## config.mk

```make
export PLATFORM = asap7
export DESIGN_NAME = uart_tx_arbiter
export DESIGN_NICKNAME = d
export VERILOG_FILES = /design/src/rtl/uart_tx_arbiter.sv
export SDC_FILE = /design/constraint.sdc
export NUM_CORES = 1
export LEC_CHECK = 0
export BUFFER_PORTS_ARGS = -buffer_cell BUFx4_ASAP7_75t_R
export CORE_AREA = 1 1 20.2 20.4
export CORNER = TC
export DETAILED_ROUTE_END_ITERATION = 10
export DIE_AREA = 0 0 21.2 21.4
export HOLD_SLACK_MARGIN = 3.0
export PLACE_DENSITY_LB_ADDON = 0.12
export SLEW_MARGIN = 5
export SYNTH_ARGS = -nofsm -noshare
export SYNTH_HDL_FRONTEND = slang
export SYNTH_SLANG_ARGS = --single-unit
```

## constraint.sdc

```tcl
# times in ps, capacitances in fF
create_clock -name clk -period 819 [get_ports clk]
set_clock_uncertainty 5 [all_clocks]
set_input_delay 40.95 -clock clk [delete_from_list [all_inputs] [get_ports clk]]
set_output_delay 40.95 -clock clk [all_outputs]
set_load 1 [all_outputs]
```

## src/rtl/uart_tx_arbiter.sv

```systemverilog
// uart_tx_arbiter: round-robin sharing of one uart_tx among three FIFO-buffered byte producers
module uart_tx_arbiter #(
  parameter int FIFO_DEPTH = 4,
  parameter int TX_TIMEOUT = 124992
) (
  input  logic        clk,
  input  logic        rst,
  input  logic [2:0]  in_valid,
  input  logic [23:0] in_data,
  output logic [2:0]  in_ready,
  input  logic        clear_err,
  output logic        tx_start,
  output logic [7:0]  tx_din,
  input  logic        tx_active,
  input  logic        tx_done,
  output logic        busy,
  output logic [1:0]  grant_id,
  output logic [2:0]  overflow_err,
  output logic        timeout_err
);
  localparam int AW = $clog2(FIFO_DEPTH);
  localparam int CW = AW + 1;
  localparam int WW = $clog2(TX_TIMEOUT + 1);
  typedef enum logic [1:0] {IDLE, ISSUE, WAIT_DONE} state_t;
  state_t state, state_nx;
  logic [7:0] mem [3][FIFO_DEPTH];
  logic [AW-1:0] wp [3];
  logic [AW-1:0] rp [3];
  logic [CW-1:0] cnt [3];
  logic [WW-1:0] wd;
  logic [1:0] last_grant, p1, p2, sel;
  logic [2:0] ne, wr, pop;
  logic go, expire;
  // per-port occupancy flags from the registered counts
  always_comb begin
    for (int k = 0; k < 3; k++) begin
      ne[k] = cnt[k] != '0;
      in_ready[k] = cnt[k] != CW'(FIFO_DEPTH);
    end
  end
  // round-robin pick starting after the last grant; grant only when uart_tx is idle
  always_comb begin
    p1 = last_grant == 2'd2 ? 2'd0 : last_grant + 2'd1;
    p2 = p1 == 2'd2 ? 2'd0 : p1 + 2'd1;
    sel = ne[p1] ? p1 : ne[p2] ? p2 : last_grant;
    go = state == IDLE && !tx_active && |ne;
    pop = go ? 3'b001 << sel : 3'b000;
    wr = in_valid & in_ready;
    expire = wd == WW'(TX_TIMEOUT - 1);
    busy = state != IDLE;
  end
  // next state and start pulse
  always_comb begin
    state_nx = state;
    tx_start = 1'b0;
    case (state)
      IDLE: state_nx = go ? ISSUE : IDLE;
      ISSUE: begin
        tx_start = 1'b1;
        state_nx = WAIT_DONE;
      end
      WAIT_DONE: state_nx = tx_done || expire ? IDLE : WAIT_DONE;
      default: state_nx = IDLE;
    endcase
  end
  // state register
  always_ff @(posedge clk) begin
    if (rst) state <= IDLE;
    else state <= state_nx;
  end
  // FIFOs, grant registers, watchdog and sticky errors
  always_ff @(posedge clk) begin
    if (rst) begin
      for (int k = 0; k < 3; k++) begin
        wp[k] <= '0;
        rp[k] <= '0;
        cnt[k] <= '0;
      end
      tx_din <= '0;
      grant_id <= '0;
      last_grant <= 2'd2;
      wd <= '0;
      overflow_err <= '0;
      timeout_err <= 1'b0;
    end else begin
      for (int k = 0; k < 3; k++) begin
        if (wr[k]) begin
          mem[k][wp[k]] <= in_data[8*k +: 8];
          wp[k] <= wp[k] + 1'b1;
        end
        if (pop[k]) rp[k] <= rp[k] + 1'b1;
        cnt[k] <= cnt[k] + CW'(wr[k]) - CW'(pop[k]);
      end
      if (go) begin
        tx_din <= mem[sel][rp[sel]];
        grant_id <= sel;
      end
      wd <= state == WAIT_DONE ? wd + 1'b1 : '0;
      if (state == WAIT_DONE && (tx_done || expire)) last_grant <= grant_id;
      overflow_err <= (overflow_err & ~{3{clear_err}}) | (in_valid & ~in_ready);
      timeout_err <= (timeout_err & ~clear_err) | (state == WAIT_DONE && !tx_done && expire);
    end
  end
endmodule
```

-- Word level (Yosys, flattened, before mapping)
Memories as Yosys holds them, arrays and structs flattened.
Index checks and enable logic that the tools add are counted.
Widths: inputs -> output; s select.
- add/sub/neg operators: 15
- $lt $le $gt $ge: 9
- equal/unequal tests: 8
- shift-type cells: 1
- mux-type cells: 55
- bitwise gates (word level): 23
- reduce and logical (&&, ||, !) cells: 18
- operator list (operator ; number):
    $mux 32 ; 3
    $demux 8 s2 ; 3
    $mux 8 ; 5
    $mux 1 ; 25
    $mux 2 ; 11
    $add 17x1->17 const B ; 1
    $eq 17x17->1 const B ; 1
    $add 2x1->2 const B ; 8
    $bmux 8 s2 ; 1
    $ge 3x3->1 const B ; 4
    $mux 3 ; 4
    $not 2->3 ; 4
    $or 1x1->1 ; 10
    $add 3x1->3 ; 3
    $and 3x3->3 ; 3
    $lt 3x1->1 const B ; 3
    $ne 3x3->1 const B ; 3
    $reduce_bool 3->1 ; 3
    $sub 3x1->3 ; 3
    $logic_and 1x1->1 ; 8
    $eq 2x2->1 const B ; 3
    $lt 2x3->1 const B ; 2
    $not 3->3 ; 2
    $pmux 2 s3 ; 1
    12 further kinds ; 15
- flip-flop bits (word level): 35
- bits in writable memories: 117
- input port bits: 32
- output and inout bits: 19
- memories kept: 4
- memories (name ; depth ; width ; rd ports ; clocked after Yosys merged registers in ; wr ports ; RTL line ; text):
    mem ; 3 ; 32 ; 1 ; 0 ; 3 ; 26 ; logic [7:0] mem [3][FIFO_DEPTH];
    cnt ; 3 ; 3 ; 3 ; 0 ; 3 ; 29 ; logic [CW-1:0] cnt [3];
    rp ; 3 ; 2 ; 4 ; 0 ; 3 ; 28 ; logic [AW-1:0] rp [3];
    wp ; 3 ; 2 ; 3 ; 0 ; 3 ; 27 ; logic [AW-1:0] wp [3];

-- Longest topological paths before layout
Gate-level depths: netlist of the first run.
- depth after elaboration: 14
- gate-level depth with buffers: 12
- depth with buffers taken out: 10

-- Least setup slack after synthesis of the first run
Ideal clock, no wire load.
- kind: reg-to-reg
- start: memory cnt[0][4] in the netlist's numbering
- end: memory cnt[0][2] in the netlist's numbering
- setup time: 17.2 ps
- arrival time: 399.3 ps
- slack: 397.6 ps
- stages on the path, launching flop included: 13
- path buffers: 2
- clock period less this slack: 421.4 ps
- path through: DFFHQNx1 BUFx4f AND4x1 AO31x2 OR2x2 BUFx2 AND3x1 XNOR2x2 NAND2x1 FAx1 XNOR2x2 XNOR2x2 AND2x2
- RTL lines (what ; RTL line):
    start, declared ; 29

==> results of run 1 <==
per-layer routing:
metal | track usage | vias to the layer above | wire, um
M1 | - | 3047 | -
M2 | 0.1659 | 4188 | 1158
M3 | 0.1376 | 220 | 1248
M4 | 0.01836 | 39 | 116
M5 | 0.01609 | 0 | 40
M6 | 0 | 0 | 0
M7 | 0 | - | 0
synth_stat cells (2+ instances only):
cell / n / area (um^2)
AOI21x1: 21 / 2.449
OAI21x1: 12 / 1.400
OA31x2: 9 / 1.968
OA22x2: 2 / 0.2916
OA21x2: 40 / 4.082
DFFHQNx1: 152 / 44.32
OR2x2: 11 / 0.9623
AND2x2: 34 / 2.974
AND5x1: 3 / 0.3499
NOR2x1: 108 / 9.448
INVx1: 70 / 3.062
AND4x1: 37 / 3.776
AND3x1: 37 / 3.237
AO21x1: 103 / 9.010
OR5x1: 5 / 0.5832
BUFx3: 3 / 0.2624
NAND2x1: 27 / 2.362
OR3x2: 2 / 0.2041
NAND3x1: 3 / 0.4811
BUFx6f: 2 / 0.2916
XOR2x2: 5 / 0.8019
BUFx2: 52 / 3.791
OA211x2: 22 / 2.566
OR4x1: 11 / 1.123
XNOR2x2: 16 / 2.566
OR3x1: 44 / 3.849
AO221x1: 9 / 1.312
critical path, stage by stage (launching register included):
cell,delay (ps)
DFFHQNx1,86
AND4x1,45
AO31x2,63
OR2x2,89
AND3x1,112
OA211x2,52
OR4x1,17
OA211x2,26
cells by family (layout without fill, tap and decap cells):
| logic type | after synthesis | in the layout | share of synthesized area |
|---|---|---|---|
| and+or+nand+nor | 323 | 323 | 0.2719 |
| AOI/OAI and AO/OA | 221 | 221 | 0.2172 |
| DFF | 152 | 152 | 0.4086 |
| buffers and inverters | 128 | 214 | 0.06935 |
| xor gates and xnor gates | 21 | 21 | 0.03105 |
| adders and majority gates | 1 | 1 | 0.001882 |
stage by stage:
step             util  hold WS, ps  total power [mW]
2_1_floorplan       -        44.15            0.9540
3_5_place_dp   0.3089        61.17             1.024
4_1_cts        0.3372        5.001             1.255
5_1_grt        0.3378        5.985             1.295
6_report       0.3378        9.893             1.247
3_3_place_gp   0.3089        60.68             1.027
cells in the final DEF, fill, tap and decap left out, types with 5 or more instances in the layout:
cell type / netlist / routed
AND2x2: 34 / 34
AND3x1: 37 / 37
AND4x1: 37 / 37
AO21x1: 103 / 103
AO221x1: 9 / 9
AOI21x1: 21 / 21
BUFx10: 0 / 17
BUFx2: 52 / 59
BUFx4: 0 / 51
DFFHQNx1: 152 / 152
INVx1: 70 / 70
INVx3: 0 / 5
NAND2x1: 27 / 27
NOR2x1: 108 / 108
OA211x2: 22 / 22
OA21x2: 40 / 40
OA31x2: 9 / 9
OAI21x1: 12 / 12
OR2x2: 11 / 11
OR3x1: 44 / 44
OR4x1: 11 / 11
OR5x1: 5 / 5
XNOR2x2: 16 / 16
XOR2x2: 5 / 5
worst paths after layout:
path / from / endpoint / slack (ps)
min: in_valid[0] / overflow_err[0]$_SDFF_PP0_ / 10
max: cnt[0][3]$_SDFF_PP0_ / tx_din[6]$_SDFFE_PP0P_ / 287
min reg2reg: wd[4]$_SDFF_PP0_ / wd[4]$_SDFF_PP0_ / 61
max reg2reg: cnt[0][3]$_SDFF_PP0_ / tx_din[6]$_SDFFE_PP0P_ / 287
area by class of cell:
cell class / count / area [um^2]
timing repair buffer: 112 / 9.798
clock inverter: 10 / 1.312
sequential: 152 / 44.32
multi-input combinational: 566 / 56.63
tap: 142 / 4.141
clock buffer: 22 / 4.870
fill: 1829 / 243.4
inverter: 70 / 3.062
report_power, final:
group	internal, mW	leakage, nW	total, mW	switching, mW
combinational	0.292	61.8	0.586	0.294
clock	0.131	8.44	0.227	0.0954
sequential	0.368	34.3	0.435	0.0667
registers in the layout, indices dropped and copies added, names as in the netlist, 3 cells and up:
signal,count
wd,17
overflow_err,3
tx_din,8
wp,6
rp,6
mem,96
cnt,9
==> flow_summary.yaml, run 1 <==
status:
  outcome: "completed"
yosys:
  synth.distinct_cells: 33
  ys_seq_area_frac: 0.4086
  postSynthCellCount: 846
  synth.net_count: 879
  mean_post_synth_cell_area_um2: 0.1282
  share_of_async_settable_or_async_resettable_flops_after_synthesis: 0
  synth-main-ff-cell: "DFFHQNx1"
  synth-warning-count: 4
  synth_seq_cells: 152
  synth.cell_area_um2: 108.5
route:
  drt_pass1_iterations: 4
  detail_route.iter0.violations: 176
  via_count: 7494
  remaining_drc_errors: 0
  viasPerCell: 6.978
  wire_per_inst_um: 2.386
  routed_wire_length_mm: 2.563
  drt.antenna.violating_nets: 0
sta:
  timing_hold_violations_final: 0
  worst-slew-pin-transition_ps: 170.7
  fin_crit_sh: 0.6491
  timing.setup.tns_ps: 0
  worst_slew_margin_rel: 0.4666
  rsz0062_at_grt: "false"
  report.final.setup_viol: 0
  maxSlewViolCount: 0
  worst_slack_setup_final_ps: 287.4
  finalWorstPathRequiredPeriod_ps: 531.6
  timing_limited_maximum_frequency_mhz: 1881
floorplan:
  floorplan.initialDensity: 0.2952
  ios: 51
  std_cell_rows: 71
  die_w_um: 21.20
  die_height_um: 21.40
  die_area_um2: 453.7
  placeableCoreArea_um2: 367.5
clock_tree:
  cts.root.buffer_cell: "BUFx4"
  cts_hold_repair_buffers: 58
  cts.sink_count: 152
  clock_path_buffers: 2
  clk_transition_reported_paths_ps: 17
  post-cts-setup-buffers: 0
  postCtsResizedCells: 0
  cts_made_buffers: 17
  clock_latency_ps: 87
  cts_tree: "done"
  h_tree_level_count: 4
critical_path:
  worst-endpoint-required_ps: 886
  count_of_cells_along_the_worst_register_to_register_path: 7
  setup.worst_path.class: "flop to flop"
  critical_path.startpoint_type: "flop"
  top_fanout_value_on_the_critical_path: 39
  critical_path.endpoint_type: "flop"
  worstPathArrival_ps: 598
placed_design:
  dp_slack_ps: 269.0
  io_buffer_count: 50
  place.detailed.instances: 983
  place_hpwl_mm: 1.796
  final_gp_congestion: 0.5338
  detailed_place.area_um2: 113.5
worst_hold_path:
  hold_class: "primary input to flop"
  worst_hold_path.num_cells: 5
power_and_ir_drop:
  powerDensity_nw_per_um2: 10050
  power_leakage_nw: 104.6
  power.ir.vdd_worst_mv: 2.201
cells_and_area:
  flow.area_growth_from_synthesis_pct: 14.44
  layout-drive-gt1-share: 0.3079
  final_cell_area_um2: 124.1
  finish.cell_count_without_fillers: 1074
  ant_cells: 0
  final_net_count: 952
grt:
  grt_first_pass_wirelength_mm: 3.905
  globalRouteOverflowTotal: 0
  via_count_of_the_first_global_routing_pass: 6891
  grt_util_all_layers: 0.06958
  grt_max_degree: 43
job:
  drv_cap: 0
Power figures use the tool's default switching activity.
==> run 2, diff against run 1 <==
- ABC_AREA: unset -> 1
- CORE_AREA: 1 1 20.2 20.4 -> 1 1 20.3 20.5
- DIE_AREA: 0 0 21.2 21.4 -> 0 0 21.3 21.5
- clock period: 819 -> 530 ps (I/O delays scaled with it)
==> run 2 against run 1 <==
  * Power up 62%
  * Clock-buffer cell count unchanged
  * Sequential power up 63%
  * Design area up 5.4%
  * Hold slack worse by 0.84 ps
  * Wire length down 8.3%
  * Register-to-register slack worse by 170 ps
  * Via count down 1.0%
  * Die area up 0.94%
  * Worst setup slack worse by 170 ps
==> flow_summary.yaml, run 2 <==
status:
  outcome: "completed"
power_and_ir_drop:
  power.ir.vdd_worst_mv: 3.857
  power_leakage_nw: 105.6
  powerDensity_nw_per_um2: 15470
  p_comb_frac: 0.472
  sequentialPowerShare: 0.350
  internal_power_contribution_mw: 1.211
  net-switching-power_mw: 0.8131
  clkPwrFrac: 0.178
  power.share.switching: 0.4016
clock_tree:
  cts.sink_count: 152
  h_tree_level_count: 4
  clk_transition_reported_paths_ps: 18
  clock_path_buffers: 2
  cts.root.buffer_cell: "BUFx4"
  postCtsResizedCells: 0
  cts_tree: "done"
  clock_latency_ps: 87
  cts_made_buffers: 17
  post-cts-setup-buffers: 0
critical_path:
  setup.worst_path.end: "cnt[0][8]$_SDFF_PP0_"
  worst-endpoint-required_ps: 609
  critical_path.startpoint_type: "flop"
  crit_path_start: "cnt[0][7]$_SDFF_PP0_"
  regToRegEndpoint: "cnt[0][8]$_SDFF_PP0_"
  setup.worst_path.class: "flop to flop"
  critical-path-top-cell-by-count: "AOI21x1"
  count_of_cells_along_the_worst_register_to_register_path: 12
  reg2reg_setup_slack_ps: 119
  critical_path.endpoint_type: "flop"
  top_fanout_value_on_the_critical_path: 34
  worstPathArrival_ps: 490
  cp_cell_sequence: "AND2x4 > AO21x1 > AOI21x1 > NOR2x1 > NOR2x2 > BUFx3 > AOI21x1 > OAI21x1 > NAND2x1 > NAND3x1 > AOI21x1 > BUFx2"
  critical-path-slowest-cell: "DFFHQNx1"
  worst_r2r_startpoint: "cnt[0][7]$_SDFF_PP0_"
  critical_path.max_stage_delay_ps: 77
floorplan:
  floorplan.initialDensity: 0.2980
  die_w_um: 21.30
  die_height_um: 21.50
  die_area_um2: 458.0
  ios: 51
  placeableCoreArea_um2: 368.5
  std_cell_rows: 71
route:
  viasPerCell: 6.356
  route.layer.m2.wl_mm: 1.181
  via_count: 7417
  remaining_drc_errors: 0
  detail_route.iter0.violations: 110
  wl_m4_um: 77
  drt_pass1_iterations: 4
  routed_wire_length_mm: 2.351
  drt.antenna.violating_nets: 0
  wire_per_inst_um: 2.015
  routed_length_on_m3_mm: 1.033
cells_and_area:
  flow.area_growth_from_synthesis_pct: 19.13
  number_of_flip_flops_under_the_largest_register_name: 96
  multiInputGateArea_um2: 57.30
  register_area_um2: 44.32
  final_cell_area_um2: 130.8
  ant_cells: 0
  final_net_count: 1045
  layout-drive-gt1-share: 0.2449
  layout.filler_cells: 1855
  mostFrequentLayoutCells: "DFFHQNx1, NOR2x1, AO21x1"
  layout_commonest_cell: "DFFHQNx1"
sta:
  rsz0062_at_grt: "false"
  fin_crit_sh: 0.7746
  finalWorstPathRequiredPeriod_ps: 410.6
  worst_slew_margin_rel: 0.4242
  worst-slew-pin-transition_ps: 184.3
  timing_limited_maximum_frequency_mhz: 2436
  report.final.setup_viol: 0
  maxSlewViolCount: 0
  timing_hold_violations_final: 0
  timing.setup.tns_ps: 0
yosys:
  synth-main-ff-cell: "DFFHQNx1"
  synth_seq_cells: 152
  synth_top_area_frac: 0.4036
  synth.distinct_cells: 34
  synth.cells.most_frequent: "DFFHQNx1, NOR2x1, AO21x1"
  synth-warning-count: 4
  netlist_top_cells_area: "DFFHQNx1, NOR2x1, AO21x1"
  synth.net_count: 903
  synth.cell_area_um2: 109.8
  postSynthCellCount: 870
  post-synth-top-area-cell: "DFFHQNx1"
  share_of_async_settable_or_async_resettable_flops_after_synthesis: 0
  cell_with_the_most_instances_after_synthesis: "DFFHQNx1"
  mean_post_synth_cell_area_um2: 0.1262
  ys_seq_area_frac: 0.4036
grt:
  globalRouteOverflowTotal: 0
  grt_first_pass_wirelength_mm: 3.659
  grt_max_degree: 35
  via_count_of_the_first_global_routing_pass: 6893
  grt_util_all_layers: 0.06415
worst_hold_path:
  min_from: "in_valid[1]"
  hold_class: "primary input to flop"
job:
  drv_cap: 0
placed_design:
  io_buffer_count: 50
  place_hpwl_mm: 1.678
  final_gp_congestion: 0.5316
  detailed_place.area_um2: 116.1
[run 2: layer usage]
metal | vias to the layer above | GRT usage | share of wire
M7 | - | 0 | 0
M6 | 0 | 0 | 0
M5 | 0 | 0.01847 | 0.025
M4 | 51 | 0.01462 | 0.033
M3 | 179 | 0.1146 | 0.44
M2 | 4052 | 0.1669 | 0.50
M1 | 3135 | - | -
[run 2: cell type report]
cell class / count / area share
Sequential cell: 152 / 0.3388
Clock inverter: 10 / 0.01337
Multi-Input combinational cell: 570 / 0.4379
Timing Repair Buffer: 170 / 0.1068
Clock buffer: 22 / 0.03711
Tap cell: 142 / 0.03165
Inverter: 101 / 0.03443
[run 2: power by group through the flow]
| stage | clock network (mW) | logic [mW] | registers [mW] |
|---|---|---|---|
| 3_3_place_gp | 0 | 0.922 | 0.723 |
| 5_1_grt | 0.376 | 1.01 | 0.718 |
| 6_report | 0.361 | 0.956 | 0.708 |
| 3_5_place_dp | 0 | 0.921 | 0.721 |
| 2_1_floorplan | 0 | 0.823 | 0.703 |
| 4_1_cts | 0.367 | 0.964 | 0.710 |
[run 2: worst min-delay path by stage]
stage | end | cells past startpoint
after floorplan | mem[0][0]$_DFFE_PP_ | 1
after global placement | last_grant[0]$_SDFFE_PP0P_ | 1
after detailed placement | last_grant[0]$_SDFFE_PP0P_ | 1
after CTS | overflow_err[1]$_SDFF_PP0_ | 4
after global routing | overflow_err[1]$_SDFF_PP0_ | 4
final | overflow_err[1]$_SDFF_PP0_ | 4
[run 2: kinds of logic (layout without fill, tap and decap cells)]
group	after synthesis	count (layout)	synth area share
compound gates	263	263	0.2546
simple gates	300	300	0.2563
flops	152	152	0.4036
fa+ha+maj	1	1	0.001858
xor+xnor	6	6	0.008761
buf+inv	148	303	0.07487
[run 2: through the flow]
| stage | util | hold slack, ps | total power [mW] | worst slack [ps] | instances |
|---|---|---|---|---|---|
| finish | 0.3550 | 9.051 | 2.025 | 119.4 | 1167 |
| detailed placement | 0.3150 | 48.33 | 1.643 | 113.7 | 1023 |
| floorplan | - | 29.70 | 1.526 | 147.2 | 870 |
| CTS | 0.3550 | 4.224 | 2.041 | 113.6 | 1167 |
| global route | 0.3550 | 3.748 | 2.108 | 97.58 | 1167 |
| global placement | 0.3150 | 48.49 | 1.644 | 115.8 | 1023 |
[run 2: repair_timing]
action                     in CTS  in global routing
hold endpoints to repair      120                  0
hold buffers                  112                  0
setup endpoints to repair       0                  0
[run 2: worst max-delay path, delay by kind of cell (launching register included)]
family,cells,cell delay (ps)
AO/OA/AOI/OAI,5,106
buffers and inverters,2,89
flip-flops,1,77
AND/OR/NAND/NOR,5,127
==> run 3, diff against run 2 <==
- ABC_AREA: 1 -> 0
- CORE_AREA: 1 1 20.3 20.5 -> 1 1 20.2 20.4
- DIE_AREA: 0 0 21.3 21.5 -> 0 0 21.2 21.4
- clock period: 530 -> 360 ps (I/O delays scaled with it)
==> run 3 against run 2 <==
  * The flow now finishes with violations (setup timing)
  * Die area decreased by 0.93%
  * Worst setup slack worse by 120 ps
  * Critical path depth down 1
  * Sequential share of layout area fell by 0.70 points
  * Wire length up 3.2%
  * Non-clock buffer count increased by 64
  * Power up 48%
  * Largest cell class unchanged
==> flow_summary.yaml, run 3 (synthesis results as in run 1) <==
floorplan:
  ios: 51
  floorplan.initialDensity: 0.2952
  die_area_um2: 453.7
  placeableCoreArea_um2: 367.5
  die_w_um: 21.20
  std_cell_rows: 71
  die_height_um: 21.40
route:
  wire_per_inst_um: 2.032
  viasPerCell: 6.456
  drt.antenna.violating_nets: 0
  via_count: 7709
  routed_wire_length_mm: 2.426
  detail_route.iter0.violations: 234
  drt_pass1_iterations: 4
  remaining_drc_errors: 0
critical_path:
  cp_cell_sequence: "BUFx3 > NAND3x1 > AO221x1 > AND2x2 > AND3x4 > XNOR2x2 > NAND2x1 > FAx1 > XNOR2x2 > XNOR2x2 > AND2x2"
  worst-endpoint-required_ps: 434
  critical_path.startpoint_type: "flop"
  cp_num_buf_inv: 1
  critical_path.endpoint_type: "flop"
  top_fanout_value_on_the_critical_path: 4
  critical_path.max_stage_delay_ps: 62
  worstPathArrival_ps: 436
  critical-path-slowest-cell: "DFFHQNx1"
  worst_path_dominant_cell_family: "XOR/XNOR gates"
  critical-path-top-cell-by-count: "XNOR2x2"
  setup.worst_path.class: "flop to flop"
power_and_ir_drop:
  internal_power_contribution_mw: 1.949
  power.ir.vdd_worst_mv: 5.599
  report.power.total_mw: 2.997
  power.share.switching: 0.3495
  p_comb_frac: 0.513
  net-switching-power_mw: 1.048
  sequentialPowerShare: 0.327
  power_leakage_nw: 119.4
  clkPwrFrac: 0.159
  powerDensity_nw_per_um2: 22440
placed_design:
  place.detailed.instances: 1044
  place_hpwl_mm: 1.764
  io_buffer_count: 50
  detailed_place.area_um2: 119.5
  dp_slack_ps: -3.898
  final_gp_congestion: 0.5436
cells_and_area:
  final_core_utilization: 0.3635
  mostFrequentLayoutCells: "DFFHQNx1, BUFx2, NOR2x1"
  flow.area_growth_from_synthesis_pct: 23.15
  number_of_flip_flops_under_the_largest_register_name: 96
  layout_commonest_cell: "DFFHQNx1"
  ant_cells: 0
  layout-drive-gt1-share: 0.3888
  final_cell_area_um2: 133.6
  finish.cell_count_without_fillers: 1194
  layout.filler_cells: 1818
  final_net_count: 1074
grt:
  grt_max_degree: 28
  grt_first_pass_wirelength_mm: 3.803
  via_count_of_the_first_global_routing_pass: 7146
  grt_util_all_layers: 0.06629
  globalRouteOverflowTotal: 0
sta:
  worst_slew_margin_rel: 0.6246
  finalHoldWorstSlack_ps: 9.438
  worst_slack_setup_final_ps: -2.621
  worst-slew-pin-transition_ps: 120.1
  timing_hold_violations_final: 0
  maxSlewViolCount: 0
  timing.setup.tns_ps: -2.621
  report.final.setup_viol: 1
  timing_limited_maximum_frequency_mhz: 2758
  finalWorstPathRequiredPeriod_ps: 362.6
  rsz0062_at_grt: "true"
  fin_crit_sh: 1.007
clock_tree:
  cts.sink_count: 152
  clock_latency_ps: 86
  cts.root.buffer_cell: "BUFx4"
  clock_path_buffers: 2
  cts_tree: "done"
  h_tree_level_count: 4
  clk_transition_reported_paths_ps: 16
  cts_made_buffers: 17
job:
  drv_cap: 0
status:
  outcome: "finished, violations left"
  failing_checks: "setup timing"
worst_hold_path:
  hold_class: "primary input to flop"
==> run 3: cell count changes in the layout (fill, tap and decap cells not counted), moves of 32 or more <==
cell	previous run	this run
AOI21x1	79	21
NAND2x1	84	27
BUFx3	8	60
OR3x1	7	44
AND4x1	1	37
AOI22x1	32	0
==> run 3: final timing paths <==
kind | slack [ps] | start | cells after the start | endpoint
worst max-delay path | -3 | cnt[0][5]$_SDFF_PP0_ | 11 | cnt[0][2]$_SDFF_PP0_
worst max register to register | -3 | cnt[0][5]$_SDFF_PP0_ | 11 | cnt[0][2]$_SDFF_PP0_
worst min-delay path | 9 | rst | 5 | overflow_err[0]$_SDFF_PP0_
worst min register to register | 61 | wd[4]$_SDFF_PP0_ | 2 | wd[4]$_SDFF_PP0_
==> run 3: what timing repair did <==
| item | 4_1_cts | 5_1_grt |
|---|---|---|
| setup buffers | 2 | 1 |
| resized for setup | 0 | 1 |
| hold endpoints to repair | 109 | 0 |
| endpoints found under the setup margin | 7 | 9 |
| pin swaps | 1 | 0 |
| gates cloned | 0 | 1 |
| hold buffers | 116 | 0 |
==> run 3: power by group through the flow <==
stage	clock network, mW	registers, mW	logic, mW
5_1_grt	0.504	0.993	1.62
3_3_place_gp	0	1.00	1.47
4_1_cts	0.487	0.982	1.54
2_1_floorplan	0	0.976	1.21
3_5_place_dp	0	0.997	1.47
6_report	0.478	0.981	1.54
==> run 3: area by class of cell <==
cell class / instances / area (um^2) / area share
Tap cell: 142 / 4.141 / 0.03100
Clock inverter: 5 / 0.3645 / 0.002729
Multi-Input combinational cell: 566 / 56.76 / 0.4249
Inverter: 70 / 3.062 / 0.02292
Sequential cell: 152 / 44.32 / 0.3318
Clock buffer: 25 / 4.899 / 0.03667
Timing Repair Buffer: 234 / 20.03 / 0.1500
==> run 3: worst reg2reg max path, stage by stage, from the launching register on <==
cell and delay, ps:
DFFHQNx1 62, BUFx3 30, NAND3x1 18, AO221x1 30, AND2x2 24, AND3x4 29
XNOR2x2 38, NAND2x1 15, FAx1 21, XNOR2x2 34, XNOR2x2 34, AND2x2 19
==> run 3: routing by layer <==
layer	vias up	global-route usage	wire (um)
M7	-	0	0
M5	0	0.01787	50
M4	40	0.01709	94
M1	3289	-	-
M2	4179	0.1713	1202
M6	0	0	0
M3	201	0.1184	1078
